--- src/rtl/bus_decoder_pkg.sv ---
// Purpose : shared types for the bus decoder (FSM state and error codes).
// Latency : n/a (types only).
// Backpressure: n/a (types only).
package bus_decoder_pkg;

  typedef enum logic [1:0] {
    IDLE = 2'd0,
    BUSY = 2'd1,
    RESP = 2'd2
  } state_e;

  typedef enum logic [1:0] {
    ERR_NONE    = 2'd0,
    ERR_DECODE  = 2'd1,
    ERR_ALIGN   = 2'd2,
    ERR_TIMEOUT = 2'd3
  } err_code_e;

endpackage

--- src/rtl/bus_decoder_if.sv ---
// Purpose : master-side request bus plus per-slave strobes seen by the decoder.
// Latency : n/a (wires only).
// Backpressure: request is held by the master until o_ack or o_err.
// Ports   : slave modport = decoder view (requests/slave strobes in, selects/response out);
//           master modport = the opposite direction, for the requester/environment.
interface bus_decoder_if
  import bus_decoder_pkg::*;
#(
  parameter int NUM_SLAVES = 4,
  parameter int ADDR_WIDTH = 32,
  parameter int DATA_WIDTH = 32
);

  logic [ADDR_WIDTH-1:0]            i_address;
  logic                             i_req;
  logic [NUM_SLAVES-1:0]            i_slave_ack;
  logic [NUM_SLAVES*DATA_WIDTH-1:0] i_slave_data;
  logic [NUM_SLAVES-1:0]            o_cs;
  logic                             o_ack;
  logic                             o_err;
  err_code_e                        o_err_code;
  logic [DATA_WIDTH-1:0]            o_data;

  modport slave (
    input  i_address, i_req, i_slave_ack, i_slave_data,
    output o_cs, o_ack, o_err, o_err_code, o_data
  );

  modport master (
    output i_address, i_req, i_slave_ack, i_slave_data,
    input  o_cs, o_ack, o_err, o_err_code, o_data
  );

endinterface

--- src/rtl/bus_decoder_region_match.sv ---
// Purpose : combinational single-region comparator, base <= addr < base + span.
// Latency : 0 cycles (pure combinational).
// Backpressure: none.
// Ports   : i_base/i_span/i_address (ADDR_WIDTH) in, o_hit out.
module region_match #(
  parameter int ADDR_WIDTH = 32
) (
  input  logic [ADDR_WIDTH-1:0] i_base,
  input  logic [ADDR_WIDTH-1:0] i_span,
  input  logic [ADDR_WIDTH-1:0] i_address,
  output logic                  o_hit
);

  // One extra bit so a region ending at the top of the address space does
  // not wrap to zero; a zero span gives end == base and never matches.
  logic [ADDR_WIDTH:0] end_excl;

  assign end_excl = {1'b0, i_base} + {1'b0, i_span};
  assign o_hit    = (i_address >= i_base) && ({1'b0, i_address} < end_excl);

endmodule

--- src/rtl/bus_decoder.sv ---
// Purpose : decode request address to one of NUM_SLAVES regions, hold a registered
//           one-hot chip select until that slave acks, report ack/data or error.
// Latency : cs from cycle 1 after request; o_ack one cycle after slave ack; errors in cycle 1.
// Backpressure: master holds i_req until o_ack/o_err; at most one transaction per 3 cycles.
// Ports   : i_clk, i_rst_n (async active-low); bus = bus_decoder_if.slave.
module bus_decoder
  import bus_decoder_pkg::*;
#(
  parameter int                            NUM_SLAVES     = 4,
  parameter int                            ADDR_WIDTH     = 32,
  parameter int                            DATA_WIDTH     = 32,
  parameter logic [NUM_SLAVES*ADDR_WIDTH-1:0] BASE_ADDRS  = '0,
  parameter logic [NUM_SLAVES*ADDR_WIDTH-1:0] ADDR_SPANS  = {NUM_SLAVES{ADDR_WIDTH'(8)}},
  parameter bit                            ALIGNED        = 1'b1,
  parameter int                            TIMEOUT_CYCLES = 16
) (
  input  logic          i_clk,
  input  logic          i_rst_n,
  bus_decoder_if.slave  bus
);

  localparam int SEL_W = (NUM_SLAVES > 1) ? $clog2(NUM_SLAVES) : 1;
  localparam int CNT_W = (TIMEOUT_CYCLES > 0) ? $clog2(TIMEOUT_CYCLES + 1) : 1;

  // Region comparators followed by a lowest-index-wins priority encoder.
  logic [NUM_SLAVES-1:0] hit;
  logic [SEL_W-1:0]      hit_idx;
  logic                  any_hit;

  for (genvar g = 0; g < NUM_SLAVES; g++) begin : g_region
    region_match #(.ADDR_WIDTH(ADDR_WIDTH)) u_region_match (
      .i_base    (BASE_ADDRS[g*ADDR_WIDTH +: ADDR_WIDTH]),
      .i_span    (ADDR_SPANS[g*ADDR_WIDTH +: ADDR_WIDTH]),
      .i_address (bus.i_address),
      .o_hit     (hit[g])
    );
  end

  always_comb begin
    hit_idx = '0;
    for (int i = NUM_SLAVES - 1; i >= 0; i--) begin
      if (hit[i]) begin
        hit_idx = SEL_W'(i);
      end
    end
  end

  assign any_hit = |hit;

  state_e                 state_q, state_d;
  logic [NUM_SLAVES-1:0]  cs_q, cs_d;
  logic [SEL_W-1:0]       sel_q, sel_d;
  logic [CNT_W-1:0]       cnt_q, cnt_d;
  logic                   ack_q, ack_d;
  logic                   err_q, err_d;
  err_code_e              code_q, code_d;
  logic [DATA_WIDTH-1:0]  data_q, data_d;

  // Only the latched slave's strobe and data are observed; others are ignored.
  logic                   sel_ack;
  logic [DATA_WIDTH-1:0]  sel_data;
  logic [CNT_W-1:0]       cnt_inc;
  logic                   misaligned;

  always_comb begin
    sel_ack  = 1'b0;
    sel_data = '0;
    for (int i = 0; i < NUM_SLAVES; i++) begin
      if (sel_q == SEL_W'(i)) begin
        sel_ack  = bus.i_slave_ack[i];
        sel_data = bus.i_slave_data[i*DATA_WIDTH +: DATA_WIDTH];
      end
    end
  end

  assign cnt_inc    = cnt_q + CNT_W'(1);
  assign misaligned = ALIGNED && (bus.i_address[1:0] != 2'b00);

  always_comb begin
    state_d = state_q;
    cs_d    = cs_q;
    sel_d   = sel_q;
    cnt_d   = cnt_q;
    ack_d   = 1'b0;
    err_d   = 1'b0;
    code_d  = ERR_NONE;
    data_d  = data_q;
    case (state_q)
      IDLE: begin
        if (bus.i_req) begin
          if (misaligned) begin
            err_d   = 1'b1;
            code_d  = ERR_ALIGN;
            state_d = RESP;
          end else if (!any_hit) begin
            err_d   = 1'b1;
            code_d  = ERR_DECODE;
            state_d = RESP;
          end else begin
            sel_d = hit_idx;
            for (int i = 0; i < NUM_SLAVES; i++) begin
              cs_d[i] = (hit_idx == SEL_W'(i));
            end
            cnt_d   = '0;
            state_d = BUSY;
          end
        end
      end
      BUSY: begin
        // An ack on the limit cycle wins over the timeout.
        if (sel_ack) begin
          data_d  = sel_data;
          cs_d    = '0;
          ack_d   = 1'b1;
          state_d = RESP;
        end else begin
          cnt_d = cnt_inc;
          if ((TIMEOUT_CYCLES != 0) && (cnt_inc == CNT_W'(TIMEOUT_CYCLES))) begin
            cs_d    = '0;
            err_d   = 1'b1;
            code_d  = ERR_TIMEOUT;
            state_d = RESP;
          end
        end
      end
      RESP:    state_d = IDLE;  // request ignored for this one cycle
      default: state_d = IDLE;
    endcase
  end

  always_ff @(posedge i_clk or negedge i_rst_n) begin
    if (!i_rst_n) begin
      state_q <= IDLE;
      cs_q    <= '0;
      sel_q   <= '0;
      cnt_q   <= '0;
      ack_q   <= 1'b0;
      err_q   <= 1'b0;
      code_q  <= ERR_NONE;
      data_q  <= '0;
    end else begin
      state_q <= state_d;
      cs_q    <= cs_d;
      sel_q   <= sel_d;
      cnt_q   <= cnt_d;
      ack_q   <= ack_d;
      err_q   <= err_d;
      code_q  <= code_d;
      data_q  <= data_d;
    end
  end

  assign bus.o_cs       = cs_q;
  assign bus.o_ack      = ack_q;
  assign bus.o_err      = err_q;
  assign bus.o_err_code = code_q;
  assign bus.o_data     = data_q;

endmodule

--- src/flat_wrapper.sv ---
// flat-port wrapper written by rule: the top's interface ports become plain ports
module bus_decoder_flat import bus_decoder_pkg::*;
#(
  parameter int                            NUM_SLAVES     = 4,
  parameter int                            ADDR_WIDTH     = 32,
  parameter int                            DATA_WIDTH     = 32,
  parameter logic [NUM_SLAVES*ADDR_WIDTH-1:0] BASE_ADDRS  = '0,
  parameter logic [NUM_SLAVES*ADDR_WIDTH-1:0] ADDR_SPANS  = {NUM_SLAVES{ADDR_WIDTH'(8)}},
  parameter bit                            ALIGNED        = 1'b1,
  parameter int                            TIMEOUT_CYCLES = 16
)
  (i_clk, i_rst_n, bus_i_address, bus_i_req, bus_i_slave_ack, bus_i_slave_data, bus_o_cs, bus_o_ack, bus_o_err, bus_o_err_code, bus_o_data);
  bus_decoder_if #(.NUM_SLAVES(NUM_SLAVES), .ADDR_WIDTH(ADDR_WIDTH), .DATA_WIDTH(DATA_WIDTH)) bus_i ();
  input  logic i_clk;
  input  logic i_rst_n;
  input wire logic [$bits(bus_i.i_address)-1:0] bus_i_address;
  input wire logic [$bits(bus_i.i_req)-1:0] bus_i_req;
  input wire logic [$bits(bus_i.i_slave_ack)-1:0] bus_i_slave_ack;
  input wire logic [$bits(bus_i.i_slave_data)-1:0] bus_i_slave_data;
  output wire logic [$bits(bus_i.o_cs)-1:0] bus_o_cs;
  output wire logic [$bits(bus_i.o_ack)-1:0] bus_o_ack;
  output wire logic [$bits(bus_i.o_err)-1:0] bus_o_err;
  output wire logic [$bits(bus_i.o_err_code)-1:0] bus_o_err_code;
  output wire logic [$bits(bus_i.o_data)-1:0] bus_o_data;
  assign bus_i.i_address = bus_i_address;
  assign bus_i.i_req = bus_i_req;
  assign bus_i.i_slave_ack = bus_i_slave_ack;
  assign bus_i.i_slave_data = bus_i_slave_data;
  assign bus_o_cs = bus_i.o_cs;
  assign bus_o_ack = bus_i.o_ack;
  assign bus_o_err = bus_i.o_err;
  assign bus_o_err_code = bus_i.o_err_code;
  assign bus_o_data = bus_i.o_data;
  bus_decoder #(.NUM_SLAVES(NUM_SLAVES), .ADDR_WIDTH(ADDR_WIDTH), .DATA_WIDTH(DATA_WIDTH), .BASE_ADDRS(BASE_ADDRS), .ADDR_SPANS(ADDR_SPANS), .ALIGNED(ALIGNED), .TIMEOUT_CYCLES(TIMEOUT_CYCLES)) u_core (.i_clk(i_clk), .i_rst_n(i_rst_n), .bus(bus_i));
endmodule
--- config.mk ---
export PLATFORM = asap7
export DESIGN_NAME = bus_decoder_flat
export DESIGN_NICKNAME = d
export VERILOG_FILES = /design/src/rtl/bus_decoder_pkg.sv /design/src/rtl/bus_decoder_if.sv /design/src/rtl/bus_decoder_region_match.sv /design/src/rtl/bus_decoder.sv /design/src/flat_wrapper.sv
export SDC_FILE = /design/constraint.sdc
export NUM_CORES = 1
export LEC_CHECK = 0
export BUFFER_PORTS_ARGS = -buffer_cell BUFx2_ASAP7_75t_R
export CAP_MARGIN = 20
export CORE_MARGIN = 1
export CORE_UTILIZATION = 36
export CORNER = TC
export DETAILED_ROUTE_END_ITERATION = 12
export HOLD_SLACK_MARGIN = 10.0
export MAX_ROUTING_LAYER = M5
export PLACE_DENSITY_LB_ADDON = 0.12
export SYNTH_ARGS = -nofsm -noshare
export SYNTH_HDL_FRONTEND = slang
export SYNTH_SLANG_ARGS = --single-unit
--- constraint.sdc ---
# times in ps, capacitances in fF
create_clock -name i_clk -period 275 [get_ports i_clk]
set_clock_uncertainty 15 [all_clocks]
set_input_delay 0 -clock i_clk [delete_from_list [all_inputs] [get_ports i_clk]]
set_output_delay 0 -clock i_clk [all_outputs]
set_load 5 [all_outputs]
[Yosys cells after proc, flatten, opt, wreduce, memory -nomap -nowiden]
Cells that the tools add are included.
Storage, ports and cells
  register bits: 47
  bits in latches: 0
  RAM bits: 0
  memory bits (read-only): 0
  input port bits: 167
  output and inout port bits: 40
  logic and storage cells: 56
  memories: 0
Operators by class
  $add $sub $neg: 1
  multipliers: 0
  div/mod/pow operators: 0
  order comparisons: 2
  eq/ne operators: 7
  shifts and indexed selects: 0
  muxes and demuxes: 31
  bitwise logic cells: 0
  reduce and logical (&&, ||, !) cells: 8
Operators by type and width (number)
  $ge A32 B1 Y1 const B: 1
  $lt A32 B4 Y1 const B: 1
  $mux W4: 5
  $mux W5: 4
  $mux W2: 9
  $pmux W5 S2: 1
  $reduce_and A5 Y1: 2
  $mux W1: 8
  $ne A2 B2 Y1 const B: 4
  $pmux W2 S2: 2
  $pmux W4 S2: 1
  $add A5 B1 Y5 const B: 1
  $eq A5 B5 Y1 const B: 1
  $reduce_and A2 Y1: 2
  $reduce_bool A2 Y1: 2
  $ne A3 B1 Y1 const B: 1
  $eq A2 B1 Y1 const B: 1
  $logic_not A2 Y1: 1
  $pmux W1 S2: 1
  $logic_and A1 B1 Y1: 1

[Longest topological paths before layout]
Gate-level depths: netlist of the first run.
  word-level depth: 6
  gate-level depth with buffers: 7

[Modules after synthesis]
From an unflattened synthesis of the first run, not the netlist that was laid out.
Second synthesis, totals
  cells, all modules: 2340
  area total of the unflattened synthesis: 268.505 um^2
Modules (own cells, without submodules)
  region_match: times used 4, cells each 473, area each 54.267 um^2
  bus_decoder: times used 1, cells each 448, area each 51.438 um^2

[Least setup slack after synthesis of the first run]
Ideal clock, no wire load.
  path type: register to register
  from: reg u_core.state_q[0]
  to: reg u_core.data_q[0], in the netlist u_core.bus.o_data[0]
  library setup time: 19.6 ps
  arrival: 234.9 ps
  data required time: 240.4 ps
  path slack: 5.6 ps
  stages on the path, launching flop included: 8
  path buffers: 1
  clock period less this slack: 269.4 ps
  cell sequence: DFFASRHQNx1 > INVx1 > AND2x2 > NAND2x1 > INVx1 > BUFx2 > AND2x2 > AO21x1
Between the ends
  word-level cells in the longest chain between the ends: 2
Ends and longest elaborated chain
  start: declaration: RTL line bus_decoder.sv:50  | state_e state_q, state_d;
  start signal: assignment: RTL line bus_decoder.sv:142  | state_q <= state_d;
  $eq A2 B1 Y1: RTL line bus_decoder.sv:88  | case (state_q)
  $reduce_and A2 Y1 (no line)
  end signal: assignment: RTL line bus_decoder.sv:149  | data_q <= data_d;
  end: declaration: RTL line bus_decoder.sv:57  | logic [DATA_WIDTH-1:0] data_q, data_d;
Every way passes these cells.
A chain may end at the register's enable or synchronous reset.

[Final worst setup path of the first run]
  from: reg u_core.state_q[0]
  to: reg u_core.data_q[6], in the netlist u_core.bus.o_data[6]
The elaborated chain is that of the path after synthesis.

==> results of run 1 <==
[sequential cells by signal (all words and copies together), names as in the netlist]
name,count
u_core.bus.o_data,32
u_core.cnt_q,5
u_core.bus.o_err_code,2
u_core.state_q,2
u_core.bus.o_ack,1
u_core.bus.o_cs,1
u_core.bus.o_err,1
[power by group through the flow]
stage	sequential [µW]	combinational (µW)	clock, µW
final	121	93.5	96.1
after global routing	121	98.2	104
after global placement	125	57.6	0
after CTS	121	80.5	99.6
after detailed placement	125	58.0	0
after floorplan	126	30.8	0
[area by class of cell]
class                   count  area [µm²]
fillers                   460        28.0
repair buffers            264        19.4
flip-flops and latches     44        16.7
multi-input cells         116        10.9
inverters                  47        2.06
tie cells                  47        2.06
well taps                  66        1.92
clock buffers               7       0.612
clock inverters             1      0.0875
[per-stage QoR]
step	hold WS (ps)	std cells
after floorplan	-36.2	264
after global placement	12.2	433
after detailed placement	12.4	433
after CTS	-9.61	542
after global routing	10.8	592
final	11.4	592
[critical path, stage by stage (launching register included)]
cell	delay (ps)
DFFASRHQNx1	67
INVx1	21
AND2x2	34
NAND2x1	16
INVx1	16
BUFx3	33
OR2x2	26
OA21x2	21
[cell usage after synthesis]
master and number:
AO32x1 2, INVx1 47, OR2x2 4, AND3x1 4, NOR2x1 8, DFFASRHQNx1 44, BUFx3 1, AO31x2 1
OR5x1 1, TIEHIx1 1, AO21x1 38, AO221x2 4, OR3x1 3, AND2x2 32, OA21x2 3, AND4x1 1
AOI21x1 1, OR4x1 10, OAI21x1 1, AND3x2 1, BUFx2 9, TIELOx1 1, NAND2x1 2
[kinds of logic (layout without fill, tap and decap cells)]
kind of cell,Yosys count,after routing,share of synthesized area (%)
flip-flops,44,44,54.7
buffers and inverters,57,319,9.17
AO/OA/AOI/OAI,50,50,16.3
AND/OR/NAND/NOR,66,66,19.6
other,2,47,0.287
[worst paths after layout]
kind | startpoint | endpoint | slack, ps | depth (start not counted)
worst max-delay path | u_core.state_q[0] | u_core.bus.o_data[6] | 7 | 7
worst min-delay path | bus_i_slave_data[1] | u_core.bus.o_data[1] | 11 | 6
worst max register to register | u_core.state_q[0] | u_core.bus.o_data[6] | 7 | 7
worst min register to register | u_core.bus.o_data[16] | u_core.bus.o_data[16] | 52 | 2
max in group asynchronous | i_rst_n | u_core.state_q[1] | 177 | 5
min in group asynchronous | i_rst_n | u_core.bus.o_data[20] | 20 | 5
[metal layers]
metal	part of all wire (%)	vias to the layer above	wire, µm
M7	0	-	0
M6	0	0	0
M5	3.2	0	27
M4	13	32	107
M3	46	208	387
M2	37	1618	311
M1	-	1258	-
[timing repair]
item                                    CTS  global route
resized for setup                         0             1
hold buffers                            101            50
setup buffers                             0             0
endpoints found under the hold margin    87            29
endpoints found under the setup margin    0             8
==> metrics.txt, run 1 <==
status finished, final reports clean; via total after detailed routing 3116; internal power 208 µW; register bit count reported by yosys 44; Die Area 126 µm²; Die Width 11.2 µm; nets 692; # DRC 0; final core utilization 65.8%; CTS buffer count 5; standard-cell rows 33; Final setup viols 0; synth-to-layout area growth 76.3%; Starting DRT DRC Count 30; H-Tree Depth 2; antenna-violating nets left 0; routing usage on M4 3.93%; Worst EP required 299 ps; top-level I/O count 207; most frequent cells in the layout BUFx2, INVx1, DFFASRHQNx1, TIEHIx1, AO21x1; share of cells above drive strength 1 60.3%; DP Worst Slack 12.7 ps; gr busiest metal M2; Final Hold Violating Endpoints 0; critical path class register to register; M3 usage 14.6%; # clock sinks 44; CP endpoint kind register; Die Span Y 11.2 µm; Ant. Diodes 0; PnR worst setup slack 6.63 ps; Setup TNS 0 ps; Max Cap Viol 0; Net Sw Frac 32.8%; Max Buffers Root-to-Sink 2; worst-margin pin slew 198 ps; GRT Overall Usage 9.96%; most common cell after layout, fill and taps aside BUFx2; startpoint types register; RePlAce Congestion 0.626; total routed wirelength 834 µm; number of global-route vias before repair 2801; Max Fclk 3730 MHz; PD cells 5770 nW/µm²; CP max FO 15; combinational share of power 30.1%; critical path arrival 293 ps; library cells used by synthesis 23; detailed placement HPWL 517 µm; Post-Place Cell Area 42.0 µm²; post-DR vias/cell 5.26; type of the most critical hold path input pin to register; Synth area leaders DFFASRHQNx1, AO21x1, AND2x2; P_leak 0.0449 µW; total grt overflow 0; clock share of power 31.0%; CORE AREA 81.8 µm²; Clk pin slew, worst setup/hold paths 39 ps; drt first pass iters 2; Final period util 97.6%; VDD IR max 2440 µV; Pins Over Slew Limit 0; sw power 102 µW; CTS tree built; M2 Use GR 17.2%; per-cell routed wire length 1.41 µm; synthesized cell area 30.5 µm²; Synth top area share 54.7%; Syn Area/Cell 0.139 µm²; Design Area, Final 53.8 µm²; post-synth top area cell DFFASRHQNx1; Initial Util 37.3%; normalized max-slew margin 38.3%; IO buf count 103; Syn Inst Count 219; maximum number of pins on one net before global-route repair 45; Root Buffer BUFx2; total power 310 µW; register area share after synthesis 54.7%; first-pass GRT wire length 1240 µm; fin crit period 268 ps; worst skew pair latency 54 ps; Ys Warns 1; share of power burned in registers 38.9%
Note: power is estimated with default switching activity, not from simulation.
==> run 2, diff against run 1 <==
--- a/config.mk
+++ b/config.mk
@@ -8,7 +8,7 @@
 export BUFFER_PORTS_ARGS = -buffer_cell BUFx2_ASAP7_75t_R
 export CAP_MARGIN = 20
 export CORE_MARGIN = 1
-export CORE_UTILIZATION = 36
+export CORE_UTILIZATION = 43
 export CORNER = TC
 export DETAILED_ROUTE_END_ITERATION = 12
 export HOLD_SLACK_MARGIN = 10.0
==> constraint.sdc (replaced) <==
# times in ps, capacitances in fF
create_clock -name i_clk -period 340 [get_ports i_clk]
set_clock_uncertainty 15 [all_clocks]
set_input_delay 0 -clock i_clk [delete_from_list [all_inputs] [get_ports i_clk]]
set_output_delay 0 -clock i_clk [all_outputs]
set_load 5 [all_outputs]
==> run 2 against run 1 <==
  * Sequential power shrank 17%
  * Worst setup slack gained 0.48 ps
  * First-iteration DRC count grew 90%
  * Design area is 0.98% lower
  * Sequential share of layout area increased by 0.31 points
  * Critical path type unchanged
  * Maximum frequency shrank 19%
  * Total power decreased by 23%
  * Combinational power fell by 37%
  * Core utilization is 13 points higher
==> metrics.txt, run 2 (synthesis gave the netlist of run 1 again) <==
Pins Over Slew Limit 0; Ant. Diodes 0; post-DR vias/cell 5.46; normalized max-slew margin 38.0%; Clk pin slew, worst setup/hold paths 42 ps; share of power burned in registers 41.7%; Max Buffers Root-to-Sink 2; status finished, final reports clean; Die Width 10.4 µm; Reg2Reg Depth 9; Starting DRT DRC Count 57; H-Tree Depth 2; final core utilization 78.6%; synth-to-layout area growth 74.5%; max reg flops 32; DR WL M3 448 µm; top-level I/O count 207; standard-cell rows 30; most frequent cells in the layout BUFx2, INVx1, DFFASRHQNx1, TIEHIx1, AO21x1; # DRC 0; CP max FO 33; CP endpoint kind register; Hold Path Stages 6; number of global-route vias before repair 2809; type of the most critical hold path input pin to register; VDD IR max 1950 µV; Net Sw Frac 33.4%; Max Fclk 3000 MHz; RePlAce Congestion 0.608; # clock sinks 44; Initial Util 45.0%; P_leak 0.0480 µW; via total after detailed routing 3184; Max Cap Viol 0; CTS tree built; critical path class register to register; share of cells above drive strength 1 60.0%; final hold slack 12.9 ps; Post-Place Cell Area 41.2 µm²; critical path arrival 357 ps; Root Buffer BUFx2; worst-margin pin slew 198 ps; CTS buffer count 5; worst skew pair latency 54 ps; fin crit period 333 ps; IO buf count 103; Final setup viols 0; M4 routed WL 107 µm; Die Span Y 10.4 µm; M2 Wirelength 303 µm; first-pass GRT wire length 1240 µm; most common cell after layout, fill and taps aside BUFx2; per-cell routed wire length 1.53 µm; internal power 160 µW; Design Area, Final 53.3 µm²; total routed wirelength 891 µm; detailed placement HPWL 491 µm; total grt overflow 0; sw power 80.3 µW; Final Hold Violating Endpoints 0; maximum number of pins on one net before global-route repair 45; drt first pass iters 3; # resized after CTS 0; Worst EP required 365 ps; GRT Overall Usage 11.6%; Final period util 97.9%; clock share of power 33.7%; startpoint types register; nets 689; Die Area 109 µm²; antenna-violating nets left 0; CORE AREA 67.8 µm²; combinational share of power 24.6%; PD cells 4510 nW/µm²
-- run 2: repair_timing --
item | in CTS | in global routing
setup buffers | 0 | 0
hold buffers | 102 | 54
hold endpoints to repair | 87 | 63
-- run 2: critical path, stage by stage (launching register included) --
cell         delay, ps
DFFASRHQNx1         76
INVx1               24
AND2x2              34
NAND2x1             14
INVx1               10
BUFx3               41
AND2x2              35
BUFx2               19
AO21x1              16
BUFx2               19
-- run 2: area by class of cell --
class | count | area, µm²
clock inverter | 1 | 0.0729
timing repair buffer | 261 | 19.1
tie | 47 | 2.06
tap | 60 | 1.75
multi-input combinational | 116 | 10.9
sequential | 44 | 16.7
clock buffer | 7 | 0.642
fill | 331 | 14.5
inverter | 47 | 2.06
-- run 2: routing by layer --
layer  vias to the layer above  GRT usage [%]  part of all wire, %
M7                           -              -                    0
M1                        1252              -                    -
M6                           0              -                    0
M2                        1657           18.6                   34
M5                           0           2.38                  3.5
M3                         239           17.9                   50
M4                          36           4.51                   12
-- run 2: final timing paths --
path | from | to | slack, ps
worst min register to register | u_core.bus.o_data[14] | u_core.bus.o_data[14] | 54
worst max register to register | u_core.state_q[0] | u_core.bus.o_data[12] | 7
worst max-delay path | u_core.state_q[0] | u_core.bus.o_data[12] | 7
worst min-delay path | bus_i_slave_data[6] | u_core.bus.o_data[6] | 13
min in group asynchronous | i_rst_n | u_core.bus.o_data[23] | 21
max in group asynchronous | i_rst_n | u_core.bus.o_err_code[0] | 244
-- run 2: power by group through the flow --
| stage | combinational (µW) | clock [µW] | sequential [µW] |
|---|---|---|---|
| floorplan | 25.0 | 0 | 102 |
| global placement | 40.1 | 0 | 104 |
| detailed placement | 40.6 | 0 | 104 |
| CTS | 51.0 | 81.2 | 100 |
| global route | 62.0 | 85.6 | 101 |
| finish | 59.1 | 80.9 | 100 |
-- run 2: stage by stage --
| step | TNS, ps | total power, µW | std cells | worst slack (ps) |
|---|---|---|---|---|
| after global placement | 0 | 144 | 419 | 52.6 |
| after detailed placement | 0 | 144 | 419 | 50.8 |
| after CTS | 0 | 232 | 529 | 15.5 |
| after floorplan | 0 | 127 | 264 | 70.6 |
| final | 0 | 240 | 583 | 7.11 |
| after global routing | -1.48 | 248 | 583 | -1.23 |
==> run 3, diff against run 2 <==
--- a/config.mk
+++ b/config.mk
@@ -8,12 +8,13 @@
 export BUFFER_PORTS_ARGS = -buffer_cell BUFx2_ASAP7_75t_R
 export CAP_MARGIN = 20
 export CORE_MARGIN = 1
-export CORE_UTILIZATION = 43
+export CORE_UTILIZATION = 40
 export CORNER = TC
 export DETAILED_ROUTE_END_ITERATION = 12
 export HOLD_SLACK_MARGIN = 10.0
 export MAX_ROUTING_LAYER = M5
 export PLACE_DENSITY_LB_ADDON = 0.12
+export RECOVER_POWER = 100
 export SYNTH_ARGS = -nofsm -noshare
 export SYNTH_HDL_FRONTEND = slang
 export SYNTH_SLANG_ARGS = --single-unit
==> constraint.sdc (replaced) <==
# times in ps, capacitances in fF
create_clock -name i_clk -period 360 [get_ports i_clk]
set_clock_uncertainty 15 [all_clocks]
set_input_delay 0 -clock i_clk [delete_from_list [all_inputs] [get_ports i_clk]]
set_output_delay 0 -clock i_clk [all_outputs]
set_load 5 [all_outputs]
==> run 3 against run 2 <==
  * Via count fell by 2.8%
  * Non-clock buffer count fell by 2
  * Clock power fell by 5.9%
  * Core utilization fell by 7.7 points
  * Sequential share of layout area barely moved
  * First-iteration DRC count rose by 18%
  * Register-to-register slack improved by 32 ps
  * Total power fell by 6.1%
  * Design area barely moved
  * Maximum frequency rose by 3.7%
  * Largest cell class unchanged
  * Largest power group unchanged
  * Highest routed layer unchanged
==> metrics.txt, run 3 (synthesis gave the netlist of run 1 again) <==
Final Hold Violating Endpoints 0; critical path class register to register; RSZ-0062 raised after global routing false; drt first pass iters 3; # clock sinks 44; synth-to-layout area growth 74.4%; CP endpoint kind register; share of power burned in registers 41.9%; Final period util 89.2%; most common cell after layout, fill and taps aside BUFx2; M4 routed WL 106 µm; Max Cap Viol 0; via total after detailed routing 3094; post-DR vias/cell 5.29; Pins Over Slew Limit 0; Hold Startpoint bus_i_slave_data[23]; IO buf count 103; max reg flops 32; H-Tree Depth 2; top-level I/O count 207; GRT Overall Usage 10.9%; CORE AREA 75.1 µm²; Worst Hold End u_core.bus.o_data[23]; Worst EP required 385 ps; # DRC 0; R2R setup slack 39 ps; CTS tree built; first-pass GRT wire length 1230 µm; Max Fclk 3110 MHz; combinational share of power 24.4%; startpoint types register; DR WL M3 394 µm; fill count 378; P_leak 0.0478 µW; Clk pin slew, worst setup/hold paths 39 ps; Hold Path Stages 6; type of the most critical hold path input pin to register; fin crit period 321 ps; RR Endpoint u_core.bus.o_data[31]; nets 687; status finished, final reports clean; CTS buffer count 5; Die Area 115 µm²; Ant. Diodes 0; Reg2Reg Depth 9; Final setup viols 0; PD cells 4240 nW/µm²; Setup TNS 0 ps; number of global-route vias before repair 2923; R2R Path Start u_core.state_q[0]; Max Buffers Root-to-Sink 2; Net Sw Frac 33.2%; detailed placement HPWL 511 µm; maximum number of pins on one net before global-route repair 45; sw power 74.9 µW; critical path arrival 346 ps; total routed wirelength 820 µm; worst-margin pin slew 193 ps; CP max FO 17; total grt overflow 0; VDD IR max 2190 µV; Initial Util 40.6%; final core utilization 70.8%; worst skew pair latency 56 ps; standard-cell rows 32; RePlAce Congestion 0.591; internal power 151 µW; share of cells above drive strength 1 59.9%; Die Span Y 10.7 µm; normalized max-slew margin 39.7%; Die Width 10.7 µm; per-cell routed wire length 1.40 µm; Root Buffer BUFx2; most frequent cells in the layout BUFx2, INVx1, DFFASRHQNx1, TIEHIx1, AO21x1; antenna-violating nets left 0; M2 Wirelength 285 µm; clock share of power 33.7%; Starting DRT DRC Count 67
-- run 3: how the worst max path moves through the flow --
stage / to / startpoint / cells after the start / slack, ps
floorplan: u_core.bus.o_data[0] / u_core.state_q[0] / 7 / 91
global placement: u_core.cnt_q[3] / u_core.state_q[1] / 5 / 79
detailed placement: u_core.cnt_q[3] / u_core.state_q[1] / 5 / 76
CTS: u_core.bus.o_data[16] / u_core.state_q[0] / 9 / 52
global route: u_core.bus.o_data[31] / u_core.state_q[0] / 9 / 27
finish: u_core.bus.o_data[31] / u_core.state_q[0] / 9 / 39
-- run 3: final cells by class --
class,instances,area (µm²),area share [%]
Clock buffer,7,0.642,1.21
Inverter,47,2.06,3.86
Tie cell,47,2.06,3.86
Sequential cell,44,16.7,31.3
Timing Repair Buffer,259,18.9,35.5
Multi-Input combinational cell,116,10.9,20.6
Tap cell,64,1.87,3.51
Clock inverter,1,0.0729,0.137
-- run 3: per-layer routing --
layer | global-route usage, % | share of wire (%)
M2 | 16.9 | 35
M3 | 17.2 | 48
M4 | 4.41 | 13
M5 | 2.35 | 4.1
M6 | - | 0
M7 | - | 0
-- run 3: worst max-delay path, cell delays in order, from the launching register on --
cell         delay [ps]
DFFASRHQNx1          77
INVx1                24
AND2x2               34
NAND2x1              16
INVx1                13
BUFx2                41
AND2x2               31
BUFx2                18
AO21x1               15
BUFx2                19
-- run 3: stage by stage --
stage	power (µW)	setup WS (ps)	hold WS (ps)	std cells	instance area, µm²
after floorplan	120	90.6	-36.2	264	32.5
after global placement	136	79.3	12.2	424	41.4
after detailed placement	136	76.2	12.4	424	41.4
after CTS	221	52.0	-40.6	534	49.5
after global routing	234	27.1	9.43	585	53.2
final	226	39.0	11.8	585	53.2
-- run 3: power by group through the flow --
stage	registers (µW)	logic [µW]	clock network, µW
2_1_floorplan	96.4	23.6	0
3_3_place_gp	98.0	38.1	0
3_5_place_dp	97.9	38.5	0
4_1_cts	94.6	48.4	77.6
5_1_grt	94.9	57.9	81.5
6_report	94.6	55.0	76.1
-- run 3: what timing repair did --
| action | CTS | global route |
|---|---|---|
| setup buffers | 0 | 0 |
| gates resized for setup | 0 | 0 |
| hold endpoints to repair | 87 | 63 |
| hold buffers | 102 | 51 |
